===== src/rtl/nt_stall_pkg.sv =====
// Shared definitions for the SCL stall path: scheduler state encoding and
// the widths of the stall-cycle count and watchdog.
package nt_stall_pkg;

  localparam int STALL_CNT_W = 5;
  localparam int STALL_TO_W  = 6;

  typedef enum logic [1:0] {
    IDLE    = 2'd0,
    STALL   = 2'd1,
    RELEASE = 2'd2
  } stall_state_e;

endpackage


===== src/rtl/scl_stall_scheduler_if.sv =====
// Requester and staller bundle of the stall scheduler. The slave modport is
// the scheduler's view; the master modport is the requesters plus the staller.
interface scl_stall_scheduler_if
  import nt_stall_pkg::*;
#(
  parameter int NUM_REQ = 4
);

  localparam int ID_W = (NUM_REQ > 1) ? $clog2(NUM_REQ) : 1;

  logic [NUM_REQ-1:0]             i_req;
  logic [STALL_CNT_W*NUM_REQ-1:0] i_req_cycles;
  logic [NUM_REQ-1:0]             o_req_done;
  logic [NUM_REQ-1:0]             o_req_err;
  logic [ID_W-1:0]                o_grant_id;
  logic                           o_busy;
  logic                           o_stall_flag;
  logic [STALL_CNT_W-1:0]         o_stall_cycles;
  logic                           i_stall_done;

  modport slave (
    input  i_req, i_req_cycles, i_stall_done,
    output o_req_done, o_req_err, o_grant_id, o_busy, o_stall_flag, o_stall_cycles
  );

  modport master (
    output i_req, i_req_cycles, i_stall_done,
    input  o_req_done, o_req_err, o_grant_id, o_busy, o_stall_flag, o_stall_cycles
  );

endinterface


===== src/rtl/scl_stall_scheduler_rr_picker.sv =====
// Combinational round-robin picker: finds the first set request bit at or
// after ptr, wrapping modulo N. Reusable by any arbiter with a rotating pointer.
module rr_picker #(
  parameter int N    = 4,
  parameter int ID_W = 2
) (
  input  logic [N-1:0]    req,
  input  logic [ID_W-1:0] ptr,
  output logic            found,
  output logic [ID_W-1:0] id
);

  logic [ID_W:0] idx;

  // Scan offsets from farthest to nearest so the nearest hit is the last
  // assignment and therefore wins.
  always_comb begin
    // NOTE: every output gets a default before the loop; a path that leaves
    // one unassigned would infer a latch.
    found = 1'b0;
    id    = '0;
    idx   = '0;
    for (int i = N - 1; i >= 0; i--) begin
      idx = {1'b0, ptr} + (ID_W + 1)'(i);
      if (idx >= (ID_W + 1)'(N)) begin
        idx = idx - (ID_W + 1)'(N);
      end
      if (req[idx[ID_W-1:0]]) begin
        found = 1'b1;
        id    = idx[ID_W-1:0];
      end
    end
  end

endmodule


===== src/rtl/scl_stall_scheduler.sv =====
// Round-robin owner of the single scl_staller: grants one requester at a time,
// runs flag/done/release sequencing and a watchdog, and returns done/err pulses.
module scl_stall_scheduler
  import nt_stall_pkg::*;
#(
  parameter int NUM_REQ = 4,
  parameter int TIMEOUT = 40
) (
  input  logic                 i_sch_clk,
  input  logic                 i_sch_rst_n,
  scl_stall_scheduler_if.slave sch
);

  localparam int ID_W = (NUM_REQ > 1) ? $clog2(NUM_REQ) : 1;
  localparam logic [STALL_TO_W-1:0] WDOG_LAST = STALL_TO_W'(TIMEOUT - 1);
  localparam logic [ID_W-1:0]       LAST_ID   = ID_W'(NUM_REQ - 1);

  stall_state_e           state;
  logic [ID_W-1:0]        rr_ptr;
  logic [STALL_TO_W-1:0]  wdog;
  logic [ID_W-1:0]        grant_q;
  logic [STALL_CNT_W-1:0] cycles_q;
  logic                   flag_q;
  logic                   busy_q;
  logic [NUM_REQ-1:0]     done_q;
  logic [NUM_REQ-1:0]     err_q;

  logic                   pick_found;
  logic [ID_W-1:0]        pick_id;
  logic [ID_W-1:0]        ptr_next;
  logic [STALL_CNT_W-1:0] cyc_arr [NUM_REQ];

  for (genvar k = 0; k < NUM_REQ; k++) begin : g_cyc
    assign cyc_arr[k] = sch.i_req_cycles[STALL_CNT_W*k +: STALL_CNT_W];
  end

  rr_picker #(
    .N    (NUM_REQ),
    .ID_W (ID_W)
  ) u_rr_picker (
    .req   (sch.i_req),
    .ptr   (rr_ptr),
    .found (pick_found),
    .id    (pick_id)
  );

  assign ptr_next = (grant_q == LAST_ID) ? '0 : grant_q + ID_W'(1);

  always_ff @(posedge i_sch_clk) begin
    // NOTE: sequential state uses non-blocking assignments only, so every
    // read in this block sees the value from before the edge.
    if (!i_sch_rst_n) begin
      state    <= IDLE;
      rr_ptr   <= '0;
      wdog     <= '0;
      grant_q  <= '0;
      cycles_q <= '0;
      flag_q   <= 1'b0;
      busy_q   <= 1'b0;
      done_q   <= '0;
      err_q    <= '0;
    end else begin
      // Pulses default low and are raised only on the STALL exit edge.
      done_q <= '0;
      err_q  <= '0;
      unique case (state)
        IDLE: begin
          if (pick_found) begin
            grant_q  <= pick_id;
            cycles_q <= cyc_arr[pick_id];
            flag_q   <= 1'b1;
            busy_q   <= 1'b1;
            wdog     <= '0;
            state    <= STALL;
          end
        end
        STALL: begin
          wdog <= wdog + STALL_TO_W'(1);
          if (sch.i_stall_done) begin
            flag_q          <= 1'b0;
            done_q[grant_q] <= 1'b1;
            state           <= RELEASE;
          end else if (wdog == WDOG_LAST) begin
            flag_q         <= 1'b0;
            err_q[grant_q] <= 1'b1;
            state          <= RELEASE;
          end
        end
        RELEASE: begin
          // Waiting for done to drop lets the staller counter restart from 0.
          if (!sch.i_stall_done) begin
            rr_ptr <= ptr_next;
            busy_q <= 1'b0;
            state  <= IDLE;
          end
        end
        default: begin
          state <= IDLE;
        end
      endcase
    end
  end

  assign sch.o_req_done     = done_q;
  assign sch.o_req_err      = err_q;
  assign sch.o_grant_id     = grant_q;
  assign sch.o_busy         = busy_q;
  assign sch.o_stall_flag   = flag_q;
  assign sch.o_stall_cycles = cycles_q;

endmodule

===== src/flat_wrapper.sv =====
// flat-port wrapper written by rule: the top's interface ports become plain ports
module scl_stall_scheduler_flat import nt_stall_pkg::*;
#(
  parameter int NUM_REQ = 4,
  parameter int TIMEOUT = 40
)
  (i_sch_clk, i_sch_rst_n, sch_i_req, sch_i_req_cycles, sch_i_stall_done, sch_o_req_done, sch_o_req_err, sch_o_grant_id, sch_o_busy, sch_o_stall_flag, sch_o_stall_cycles);
  scl_stall_scheduler_if #(.NUM_REQ(NUM_REQ)) sch_i ();
  input  logic i_sch_clk;
  input  logic i_sch_rst_n;
  input wire logic [$bits(sch_i.i_req)-1:0] sch_i_req;
  input wire logic [$bits(sch_i.i_req_cycles)-1:0] sch_i_req_cycles;
  input wire logic [$bits(sch_i.i_stall_done)-1:0] sch_i_stall_done;
  output wire logic [$bits(sch_i.o_req_done)-1:0] sch_o_req_done;
  output wire logic [$bits(sch_i.o_req_err)-1:0] sch_o_req_err;
  output wire logic [$bits(sch_i.o_grant_id)-1:0] sch_o_grant_id;
  output wire logic [$bits(sch_i.o_busy)-1:0] sch_o_busy;
  output wire logic [$bits(sch_i.o_stall_flag)-1:0] sch_o_stall_flag;
  output wire logic [$bits(sch_i.o_stall_cycles)-1:0] sch_o_stall_cycles;
  assign sch_i.i_req = sch_i_req;
  assign sch_i.i_req_cycles = sch_i_req_cycles;
  assign sch_i.i_stall_done = sch_i_stall_done;
  assign sch_o_req_done = sch_i.o_req_done;
  assign sch_o_req_err = sch_i.o_req_err;
  assign sch_o_grant_id = sch_i.o_grant_id;
  assign sch_o_busy = sch_i.o_busy;
  assign sch_o_stall_flag = sch_i.o_stall_flag;
  assign sch_o_stall_cycles = sch_i.o_stall_cycles;
  scl_stall_scheduler #(.NUM_REQ(NUM_REQ), .TIMEOUT(TIMEOUT)) u_core (.i_sch_clk(i_sch_clk), .i_sch_rst_n(i_sch_rst_n), .sch(sch_i));
endmodule

===== config.mk =====
export PLATFORM = asap7
export DESIGN_NAME = scl_stall_scheduler_flat
export DESIGN_NICKNAME = d
export VERILOG_FILES = /design/src/rtl/nt_stall_pkg.sv /design/src/rtl/scl_stall_scheduler_if.sv /design/src/rtl/scl_stall_scheduler_rr_picker.sv /design/src/rtl/scl_stall_scheduler.sv /design/src/flat_wrapper.sv
export SDC_FILE = /design/constraint.sdc
export NUM_CORES = 1
export LEC_CHECK = 0
export BUFFER_PORTS_ARGS = -buffer_cell BUFx2_ASAP7_75t_R
export CAP_MARGIN = 20
export CORE_MARGIN = 1
export CORE_UTILIZATION = 47
export CORNER = TC
export CTS_CLUSTER_SIZE = 14
export DETAILED_ROUTE_END_ITERATION = 12
export PLACE_DENSITY_LB_ADDON = 0.15
export SYNTH_ARGS = -nofsm -noshare
export SYNTH_HDL_FRONTEND = slang
export SYNTH_SLANG_ARGS = --single-unit
export TNS_END_PERCENT = 5

===== constraint.sdc =====
# times in ps, capacitances in fF
create_clock -name i_sch_clk -period 260 [get_ports i_sch_clk]
set_clock_uncertainty 10 [all_clocks]
set_input_delay 26 -clock i_sch_clk [delete_from_list [all_inputs] [get_ports i_sch_clk]]
set_output_delay 26 -clock i_sch_clk [all_outputs]
set_load 0.5 [all_outputs]

---- Yosys cells after proc, flatten, opt, wreduce, memory -nomap -nowiden ----
Index checks and enable logic that the tools add are counted.
word-level totals
  register bits ........................... 27
  bits of input ports ..................... 27
  output and inout bits ................... 17
  word-level logic and storage cells ...... 92
operators by class
  add/subtract/negate cells ............... 9
  magnitude comparators ................... 11
  equal/unequal tests ..................... 7
  mux-type cells .......................... 39
  bitwise operators ....................... 5
  reductions and logical operators ........ 12
operator list
  operator                                                                             number
  2-bit two-way mux                                                                    13
  2-bit by 3-bit less-than comparator with 1-bit output, second input constant         5
  1-bit two-way mux                                                                    13
  3-bit greater-or-equal comparator, second input constant                             4
  6-bit one-hot mux with 2 select lines                                                1
  3-bit AND reduction                                                                  4
  5-bit binary-select mux with 2-bit select                                            1
  5-bit two-way mux                                                                    2
  1-bit binary-select mux with 2-bit select                                            4
  2-bit by 1-bit subtractor with 2-bit output, second input constant                   4
  2-bit by 2-bit adder with 3-bit output, second input constant                        2
  6-bit by 1-bit adder with 6-bit output, second input constant                        1
  6-bit == test, second input constant                                                 1
  6-bit two-way mux                                                                    1
  2-bit one-hot mux with 3 select lines                                                1
  2-bit AND reduction                                                                  3
  2-bit == test, second input constant                                                 2
  1-bit inverter                                                                       4
  1-bit one-hot mux with 2 select lines                                                2
  2-bit nonzero test                                                                   2
  4-bit OR reduction                                                                   1
  2-bit by 1-bit adder with 3-bit output, second input constant                        1
  2-bit by 3-bit greater-or-equal comparator with 1-bit output, second input constant  1
  3-bit by 2-bit inequality test with 1-bit output, second input constant              1
  9 further kinds                                                                      9

---- Longest topological paths before layout ----
Gate-level depths: netlist (run 1).
  word-level depth ........................ 13
  depth in mapped cells ................... 7
  mapped depth without buffers ............ 6

---- Modules after synthesis ----
From an unflattened synthesis (run 1), not the netlist that was laid out.
second synthesis, totals
  cells, all modules ...................... 180
  area total of the unflattened synthesis .. 20.689 um^2
modules (own cells, without submodules)
  module               instances  cells each  area an instance (um^2)  seq. area each (um^2)
  scl_stall_scheduler  1          165         19.304                   7.873
  rr_picker            1          15          1.385                    0.000

---- Worst setup path after synthesis (run 1) ----
OpenSTA, ideal clock, no wires.
  kind .................................... reg-to-reg
  start ................................... reg u_core.rr_ptr[1]
  end ..................................... reg u_core.cycles_q[0], in the netlist u_core.sch.o_stall_cycles[0]
  setup time .............................. 20.3 ps
  arrival ................................. 235.2 ps
  required time ........................... 229.7 ps
  slack ................................... -5.5 ps
  stages on the path, launching flop included .. 7
  buffers on the path ..................... 0
  period minus slack after synthesis ...... 265.5 ps
  cell sequence ........................... DFFHQNx1 > AND2x2 > AO21x1 > AOI221x1 > AND4x1 > AO21x1 > AO221x2
between the ends
  longest elaborated chain between the ends .. 13
  elaborated cells on any way between the ends .. 36
  classes of those cells .................. add/sub: 7; order compare: 4; mux: 23; bitwise: 1; reduce/logical: 1
RTL lines
  element                                                                                                  RTL line                                                                  source
  start: declaration                                                                                       scl_stall_scheduler.sv:19                                                 logic [ID_W-1:0] rr_ptr;
  start signal: assignment                                                                                 scl_stall_scheduler.sv:92                                                 rr_ptr <= ptr_next;
  2-bit by 2-bit adder with 3-bit output                                                                   scl_stall_scheduler_rr_picker.sv:24                                       idx = {1'b0, ptr} + (ID_W + 1)'(i);
  3-bit greater-or-equal comparator / 2-bit by 1-bit subtractor with 2-bit output (equally long branches)  scl_stall_scheduler_rr_picker.sv:25, scl_stall_scheduler_rr_picker.sv:26
  2-bit two-way mux                                                                                        scl_stall_scheduler_rr_picker.sv:25                                       if (idx >= (ID_W + 1)'(N)) begin
  1-bit binary-select mux with 2-bit select                                                                scl_stall_scheduler_rr_picker.sv:28                                       if (req[idx[ID_W-1:0]]) begin
  1-bit two-way mux (not written as such)                                                                  scl_stall_scheduler_rr_picker.sv:28
  2-bit two-way mux (4 in a row)                                                                           scl_stall_scheduler_rr_picker.sv:28
  2-bit inverter with 3-bit output (not written as such)                                                   scl_stall_scheduler.sv:70                                                 cycles_q <= cyc_arr[pick_id];
  5-bit binary-select mux with 2-bit select                                                                scl_stall_scheduler.sv:70
  5-bit two-way mux (not written as such) (2 in a row)                                                     scl_stall_scheduler.sv:70
  end signal: assignment                                                                                   scl_stall_scheduler.sv:70
  end: declaration                                                                                         scl_stall_scheduler.sv:22                                                 logic [STALL_CNT_W-1:0] cycles_q;
Parallel ways exist; a longest one is shown, timed or not. The select of a mux whose other input is x is not followed.
A chain may end at the register's enable or synchronous reset.

---- Worst setup path after layout (run 1) ----
Same ends and word-level chain as after synthesis.

==> impl_metrics.tcl, run 1 <==
set metrics [dict create \
    dpl_worst_slack_ps -5.963 \
    syn_inst 170 \
    seq_area_frac_synth_pct 38.93 \
    rsz0062_at_grt "yes" \
    drv_slew 0 \
    avgSynthCellArea_um2 0.1190 \
    crit_chain "AND2x2, AO21x1, AOI221x1, INVx2, BUFx3, AO21x1, AO221x2" \
    tns_ps -24.74 \
    clock_path_buffers 2 \
    critPathTopFamily "compound AO/OA/AOI/OAI gates" \
    route.m3.wl_um 184 \
    overflow 0 \
    setup_violations 5 \
    final_area_um2 25.86 \
    rows 23 \
    r2r_setup_slack_ps -7 \
    core_um2 40.24 \
    post-route-util_pct 64.28 \
    dpl_cell_area_um2 24.86 \
    drc 0 \
    ant_nets 0 \
    dr_total_vias 1629 \
    syn_to_final_growth_pct 27.90 \
    period_share_pct 102.7 \
    tightest_slew_ps 75.46 \
    clk_pin_slew_ps 47 \
    cp_num_buf_inv 2 \
    die_w_um 8.559 \
    wl_m2_um 145 \
    leakage_nw 22.99 \
    grt_pass1_wl_um 676 \
    dp.cells 261 \
    htree_num_levels 1 \
    wl_m4_um 27 \
    drt-initial-drc-count 80 \
    synthesis.area_um2 20.22 \
    ctsRootBufferMaster "BUFx2" \
    vias_per_cell 6.078 \
    vdd_drop_max_uv 4921 \
    synth_seq_cells 27 \
    synth_warnings 1 \
    syn_nets 197 \
    violations "setup timing" \
    period_needed_ps 267.1 \
    drt_pass1_iterations 2 \
    die_area_um2 73.26 \
    worst_setup_path_end_kind "register" \
    pin_count 44 \
    fin_total_pwr_mw 0.3111 \
    post_drt_wl_per_cell_um 1.459 \
    crit_arrival_ps 298 \
    drive_above_1_share_pct 42.34 \
    finalNetCount 250 \
    clk-insertion-delay-late_ps 52 \
    max_freq_mhz 3744 \
    grt_max_degree 22 \
    slowest_delay_ps 70 \
    holdWs_ps 2.409 \
    critPathMaxFanout 6 \
    setup_slack_ps -7.115 \
    fillers 227 \
    required_ps 291 \
    layout_common_cells "BUFx2 (48), INVx1 (29), DFFHQNx1 (27)" \
    wirelength_um 391 \
    die_h_um 8.559 \
    cts_tree "done" \
    crit_type "register to register" \
    dpl.hpwl_um 323.8 \
    portBuffers 43 \
    max_cap_violations 0 \
    power_density_nw_per_um2 12030 \
    stdcell_count 268 \
    outcome "complete, but fails checks" \
    cts-buffers-inserted 3 \
    layout_commonest_cell "BUFx2" \
    startpoint_type "register" \
    clock_sinks 27 \
    slew_headroom_pct 76.42 \
    grtUsageTotal_pct 6.833 \
    initial_utilization_pct 50.25 \
    grt_pass1_vias 1583 \
    gp_congestion 0.4807 \
    cpMostUsedCell "AO21x1" \
    hold_violations 0 \
    antenna_cells 0 \
    slowest_stage "DFFHQNx1" \
    hold_path.class "primary input to register" \
    synth_cell_type_count 23 \
]
==> final timing paths <==
kind / from / to / depth (start not counted)
worst max-delay path: u_core.rr_ptr[1]$_SDFFE_PN0P_ / u_core.sch.o_stall_cycles[0]$_SDFFE_PN0P_ / 7
worst min-delay path: sch_i_req_cycles[2] / u_core.sch.o_stall_cycles[2]$_SDFFE_PN0P_ / 3
worst max register to register: u_core.rr_ptr[1]$_SDFFE_PN0P_ / u_core.sch.o_stall_cycles[0]$_SDFFE_PN0P_ / 7
worst min register to register: u_core.sch.o_stall_flag$_SDFFE_PN0P_ / u_core.sch.o_stall_flag$_SDFFE_PN0P_ / 2
==> layout make-up <==
class / count / area, um^2 / area share, %
multi-input combinational: 107 / 10.63 / 41.09
inverter: 31 / 1.385 / 5.355
timing repair buffer: 53 / 3.980 / 15.39
clock buffer: 4 / 0.6561 / 2.537
sequential: 27 / 7.873 / 30.44
tap: 46 / 1.341 / 5.186
==> what timing repair did <==
item	CTS	global route
setup buffers	0	1
hold endpoints to repair	2	0
cloned	0	0
resized for setup	0	1
hold buffers	2	0
setup endpoints to repair	5	5
pin swaps	4	4
==> flip-flops by register name, indices dropped and copies added, names as in the netlist <==
| register | flops |
|---|---|
| u_core.sch.o_req_err | 4 |
| u_core.wdog | 6 |
| u_core.sch.o_stall_cycles | 5 |
| u_core.rr_ptr | 2 |
| u_core.sch.o_grant_id | 2 |
| u_core.sch.o_req_done | 4 |
| u_core.state | 2 |
| u_core.sch.o_stall_flag | 1 |
| u_core.sch.o_busy | 1 |
==> power breakdown <==
part	internal, mW	leakage (nW)	total (mW)	switching (mW)
Sequential	0.135	6.00	0.141	0.00621
Combinational	0.0432	16.1	0.0819	0.0387
Clock	0.0500	0.921	0.0880	0.0379
Total	0.228	23.0	0.311	0.0828
==> metal layers <==
metal,global-route usage (%),vias to the layer above,share of wire (%)
M6,0,0,0
M3,13.51,95,47
M4,2.082,33,6.9
M2,14.52,820,37
M5,3.150,0,8.4
M1,-,681,-
M7,0,-,0
==> cells in the mapped netlist, drive strengths merged <==
library cell	number	share of area, %
AND2	16	6.9
AND3	22	9.5
AND4	4	2.0
AO21	21	9.1
AO221	5	4.0
AOI21	4	2.3
AOI221	1	1.0
BUF	5	2.2
DFFHQN	27	39
INV	31	6.8
NAND2	6	2.6
NAND3	1	0.79
NOR2	4	1.7
OA21	6	3.0
OA211	5	2.9
OAI21	2	1.2
OR3	6	2.6
OR4	3	1.6
XOR2	1	0.79
==> worst register-to-register path, stage delays in order, from the launching register on <==
cell	delay [ps]
DFFHQNx1	70
AND2x2	26
AO21x1	16
AOI221x1	39
INVx2	25
BUFx3	22
AO21x1	17
AO221x2	30
==> logic make-up (layout without fill, tap and decap cells) <==
group	after synthesis	count (layout)	share of synthesized area (%)
simple gates	62	62	27.76
compound gates	44	44	23.43
buf+inv	36	88	9.084
xor+xnor	1	1	0.7931
flops	27	27	38.93
No activity file was read; power rests on OpenSTA's default activity.
==> inputs of run 2 (changes only) <==
--- a/config.mk
+++ b/config.mk
@@ -8,12 +8,14 @@
 export BUFFER_PORTS_ARGS = -buffer_cell BUFx2_ASAP7_75t_R
 export CAP_MARGIN = 20
 export CORE_MARGIN = 1
-export CORE_UTILIZATION = 47
+export CORE_UTILIZATION = 48
 export CORNER = TC
-export CTS_CLUSTER_SIZE = 14
+export CTS_CLUSTER_SIZE = 10
 export DETAILED_ROUTE_END_ITERATION = 12
 export PLACE_DENSITY_LB_ADDON = 0.15
 export SYNTH_ARGS = -nofsm -noshare
 export SYNTH_HDL_FRONTEND = slang
+export SYNTH_HIERARCHICAL = 1
+export SYNTH_MINIMUM_KEEP_SIZE = 0
 export SYNTH_SLANG_ARGS = --single-unit
-export TNS_END_PERCENT = 5
+export TNS_END_PERCENT = 50
==> run 2 against run 1 <==
  * Power fell by 3.8%
  * Via count is 0.68% lower
  * The flow still finishes with violations (setup timing)
  * Sequential cell count is the same
==> impl_metrics.tcl, run 2 <==
set metrics [dict create \
    outcome "complete, but fails checks" \
    violations "setup timing" \
    rsz0062_at_grt "yes" \
    leakage_nw 23.72 \
    slowest_stage "DFFHQNx1" \
    dpl.hpwl_um 303.8 \
    drive_above_1_share_pct 42.55 \
    vdd_drop_max_uv 3925 \
    pin_count 44 \
    layout_common_cells "BUFx2 (49), INVx1 (41), DFFHQNx1 (27)" \
    dpl_worst_slack_ps -41.95 \
    die_w_um 8.565 \
    grtUsageTotal_pct 6.662 \
    clock_sinks 27 \
    crit_arrival_ps 334 \
    slowest_delay_ps 66 \
    synth_top_area_share_pct 38.05 \
    antenna_cells 0 \
    synthesis.area_um2 20.69 \
    hold_path.class "primary input to register" \
    core_um2 42.34 \
    htree_num_levels 1 \
    power_density_nw_per_um2 11240 \
    slew_headroom_pct 76.40 \
    setup_violations 5 \
    regMostFlops "u_core/wdog" \
    initial_utilization_pct 48.86 \
    dp.cells 272 \
    gp_congestion 0.4982 \
    cp_num_buf_inv 3 \
    crit_type "register to register" \
    synth_cell_type_count 27 \
    grt_pass1_wl_um 662 \
    worst_setup_path_end_kind "register" \
    crit_chain "INVx2, INVx2, OR3x1, OA211x2, AOI21x1, BUFx3, NAND2x1, OA211x2, NOR2x1, AO21x1" \
    stdcell_count 283 \
    synthArstFlopShare_pct 0 \
    period_needed_ps 301.2 \
    portBuffers 43 \
    tightest_slew_ps 75.51 \
    holdWs_ps 1.480 \
    synth_warnings 34 \
    setup_slack_ps -41.17 \
    vias_per_cell 5.717 \
    drt-initial-drc-count 25 \
    clock_path_buffers 2 \
    combinationalPowerShare_pct 23.5 \
    seqPwrFrac_pct 46.6 \
    finalNetCount 263 \
    wirelength_um 388 \
    grt_max_degree 19 \
    p_clk_share_pct 29.9 \
    drt_pass1_iterations 4 \
    max_freq_mhz 3320 \
    drv_slew 0 \
    cts_tree "done" \
    ant_nets 0 \
    synth_most_common_cell "INVx1" \
    synth_common_cells "INVx1 (44), DFFHQNx1 (27), OA211x2 (17)" \
    fillers 240 \
    max_cap_violations 0 \
    required_ps 292 \
    switchingPower_mw 0.07870 \
    syn_inst 180 \
    grt_pass1_vias 1545 \
    syn_nets 207 \
    syn_to_final_growth_pct 28.68 \
    overflow 0 \
    synth_seq_cells 27 \
    cts-buffers-inserted 3 \
    post_drt_wl_per_cell_um 1.371 \
    synth_ff_type "DFFHQNx1" \
    die_area_um2 73.36 \
    clk-insertion-delay-late_ps 53 \
    clk_pin_slew_ps 49 \
    rows 24 \
    swShare_pct 26.31 \
    period_share_pct 115.8 \
    critPathTopFamily "compound AO/OA/AOI/OAI gates" \
    drc 0 \
    ctsRootBufferMaster "BUFx2" \
    avgSynthCellArea_um2 0.1149 \
    intPower_mw 0.2204 \
    synth_largest_area_cell "DFFHQNx1" \
    critPathMaxFanout 4 \
    hold_violations 0 \
    layout_commonest_cell "BUFx2" \
    seq_area_frac_synth_pct 38.05 \
    startpoint_type "register" \
    synthTopCellsByArea "DFFHQNx1 (38%), OA211x2 (9.6%), INVx1 (9.3%), NAND2x1 (6.3%), AND3x1 (5.1%)" \
    die_h_um 8.565 \
    largest_register_ffs 6 \
    dr_total_vias 1618 \
]
==> run 2: changes by cell type after synthesis, moves of 5 or more <==
cell,delta
AND3x1,-10
NOR2x1,+6
INVx1,+15
AND2x2,-11
AO221x2,-5
AO21x1,-13
OA211x2,+12
NAND2x1,+9
==> run 2: cells by family after synthesis <==
kind of cell | count (synthesis) | synth area share (%)
AND/OR/NAND/NOR | 59 | 26.22
buffers and inverters | 53 | 13.18
AO/OA/AOI/OAI | 39 | 21.00
flip-flops | 27 | 38.05
XOR/XNOR | 2 | 1.550
==> run 2: final timing paths <==
path	start	slack, ps	depth (start not counted)	end
worst max-delay path	u_core/rr_ptr[0]$_SDFFE_PN0P_	-41	10	u_core/sch.o_stall_cycles[3]$_SDFFE_PN0P_
worst min-delay path	i_sch_rst_n	1	3	u_core/sch.o_req_done[2]$_SDFF_PN0_
worst max register to register	u_core/rr_ptr[0]$_SDFFE_PN0P_	-41	10	u_core/sch.o_stall_cycles[3]$_SDFFE_PN0P_
worst min register to register	u_core/sch.o_stall_flag$_SDFFE_PN0P_	51	1	u_core/sch.o_stall_flag$_SDFFE_PN0P_
==> run 2: worst register-to-register path, delay by kind of cell, from the launching register on <==
family | cells | stage delay, ps
DFF | 1 | 66
and+or+nand+nor | 3 | 48
AOI/OAI and AO/OA | 4 | 113
buffers and inverters | 3 | 54
==> run 2: final cells by class <==
type                    count  area, um^2  share of cell area [%]
repair buffers             60       4.636                   17.42
flip-flops and latches     27       7.873                   29.57
inverters                  44       1.968                   7.393
multi-input cells         100       10.09                   37.90
well taps                  48       1.400                   5.257
clock buffers               4      0.6561                   2.464
==> run 2: metrics by stage <==
stage | instance area, um^2 | total power [mW] | TNS (ps) | util [%]
after detailed placement | 25.37 | 0.2129 | -201.3 | 59.92
after floorplan | 20.78 | 0.1946 | -192.6 | -
final | 26.62 | 0.2991 | -199.0 | 62.88
after global routing | 26.62 | 0.3065 | -256.8 | 62.88
after CTS | 26.62 | 0.2996 | -202.5 | 62.88
after global placement | 25.37 | 0.2116 | -177.1 | 59.92
==> run 2: metal layers <==
layer / GRT usage, % / part of all wire [%] / vias to the layer above / wire [um]
M3: 14.01 / 49 / 75 / 191
M1: - / - / 700 / -
M4: 2.633 / 8.2 / 16 / 32
M7: 0 / 0 / - / 0
M2: 13.28 / 39 / 827 / 153
M6: 0 / 0 / 0 / 0
M5: 2.241 / 2.8 / 0 / 11
==> run 2: what timing repair did <==
action / 4_1_cts / 5_1_grt
hold buffers: 3 / 0
resized for setup: 4 / 0
pin swaps: 1 / 3
endpoints found under the hold margin: 5 / 0
endpoints found under the setup margin: 5 / 5
setup buffers: 2 / 0
gates cloned: 2 / 0
==> run 2: power groups by stage <==
| stage | registers (mW) | logic (mW) | clock network (mW) |
|---|---|---|---|
| after floorplan | 0.143 | 0.0520 | 0 |
| after global placement | 0.145 | 0.0667 | 0 |
| after detailed placement | 0.145 | 0.0680 | 0 |
| after CTS | 0.139 | 0.0707 | 0.0896 |
| after global routing | 0.140 | 0.0740 | 0.0926 |
| final | 0.139 | 0.0704 | 0.0895 |
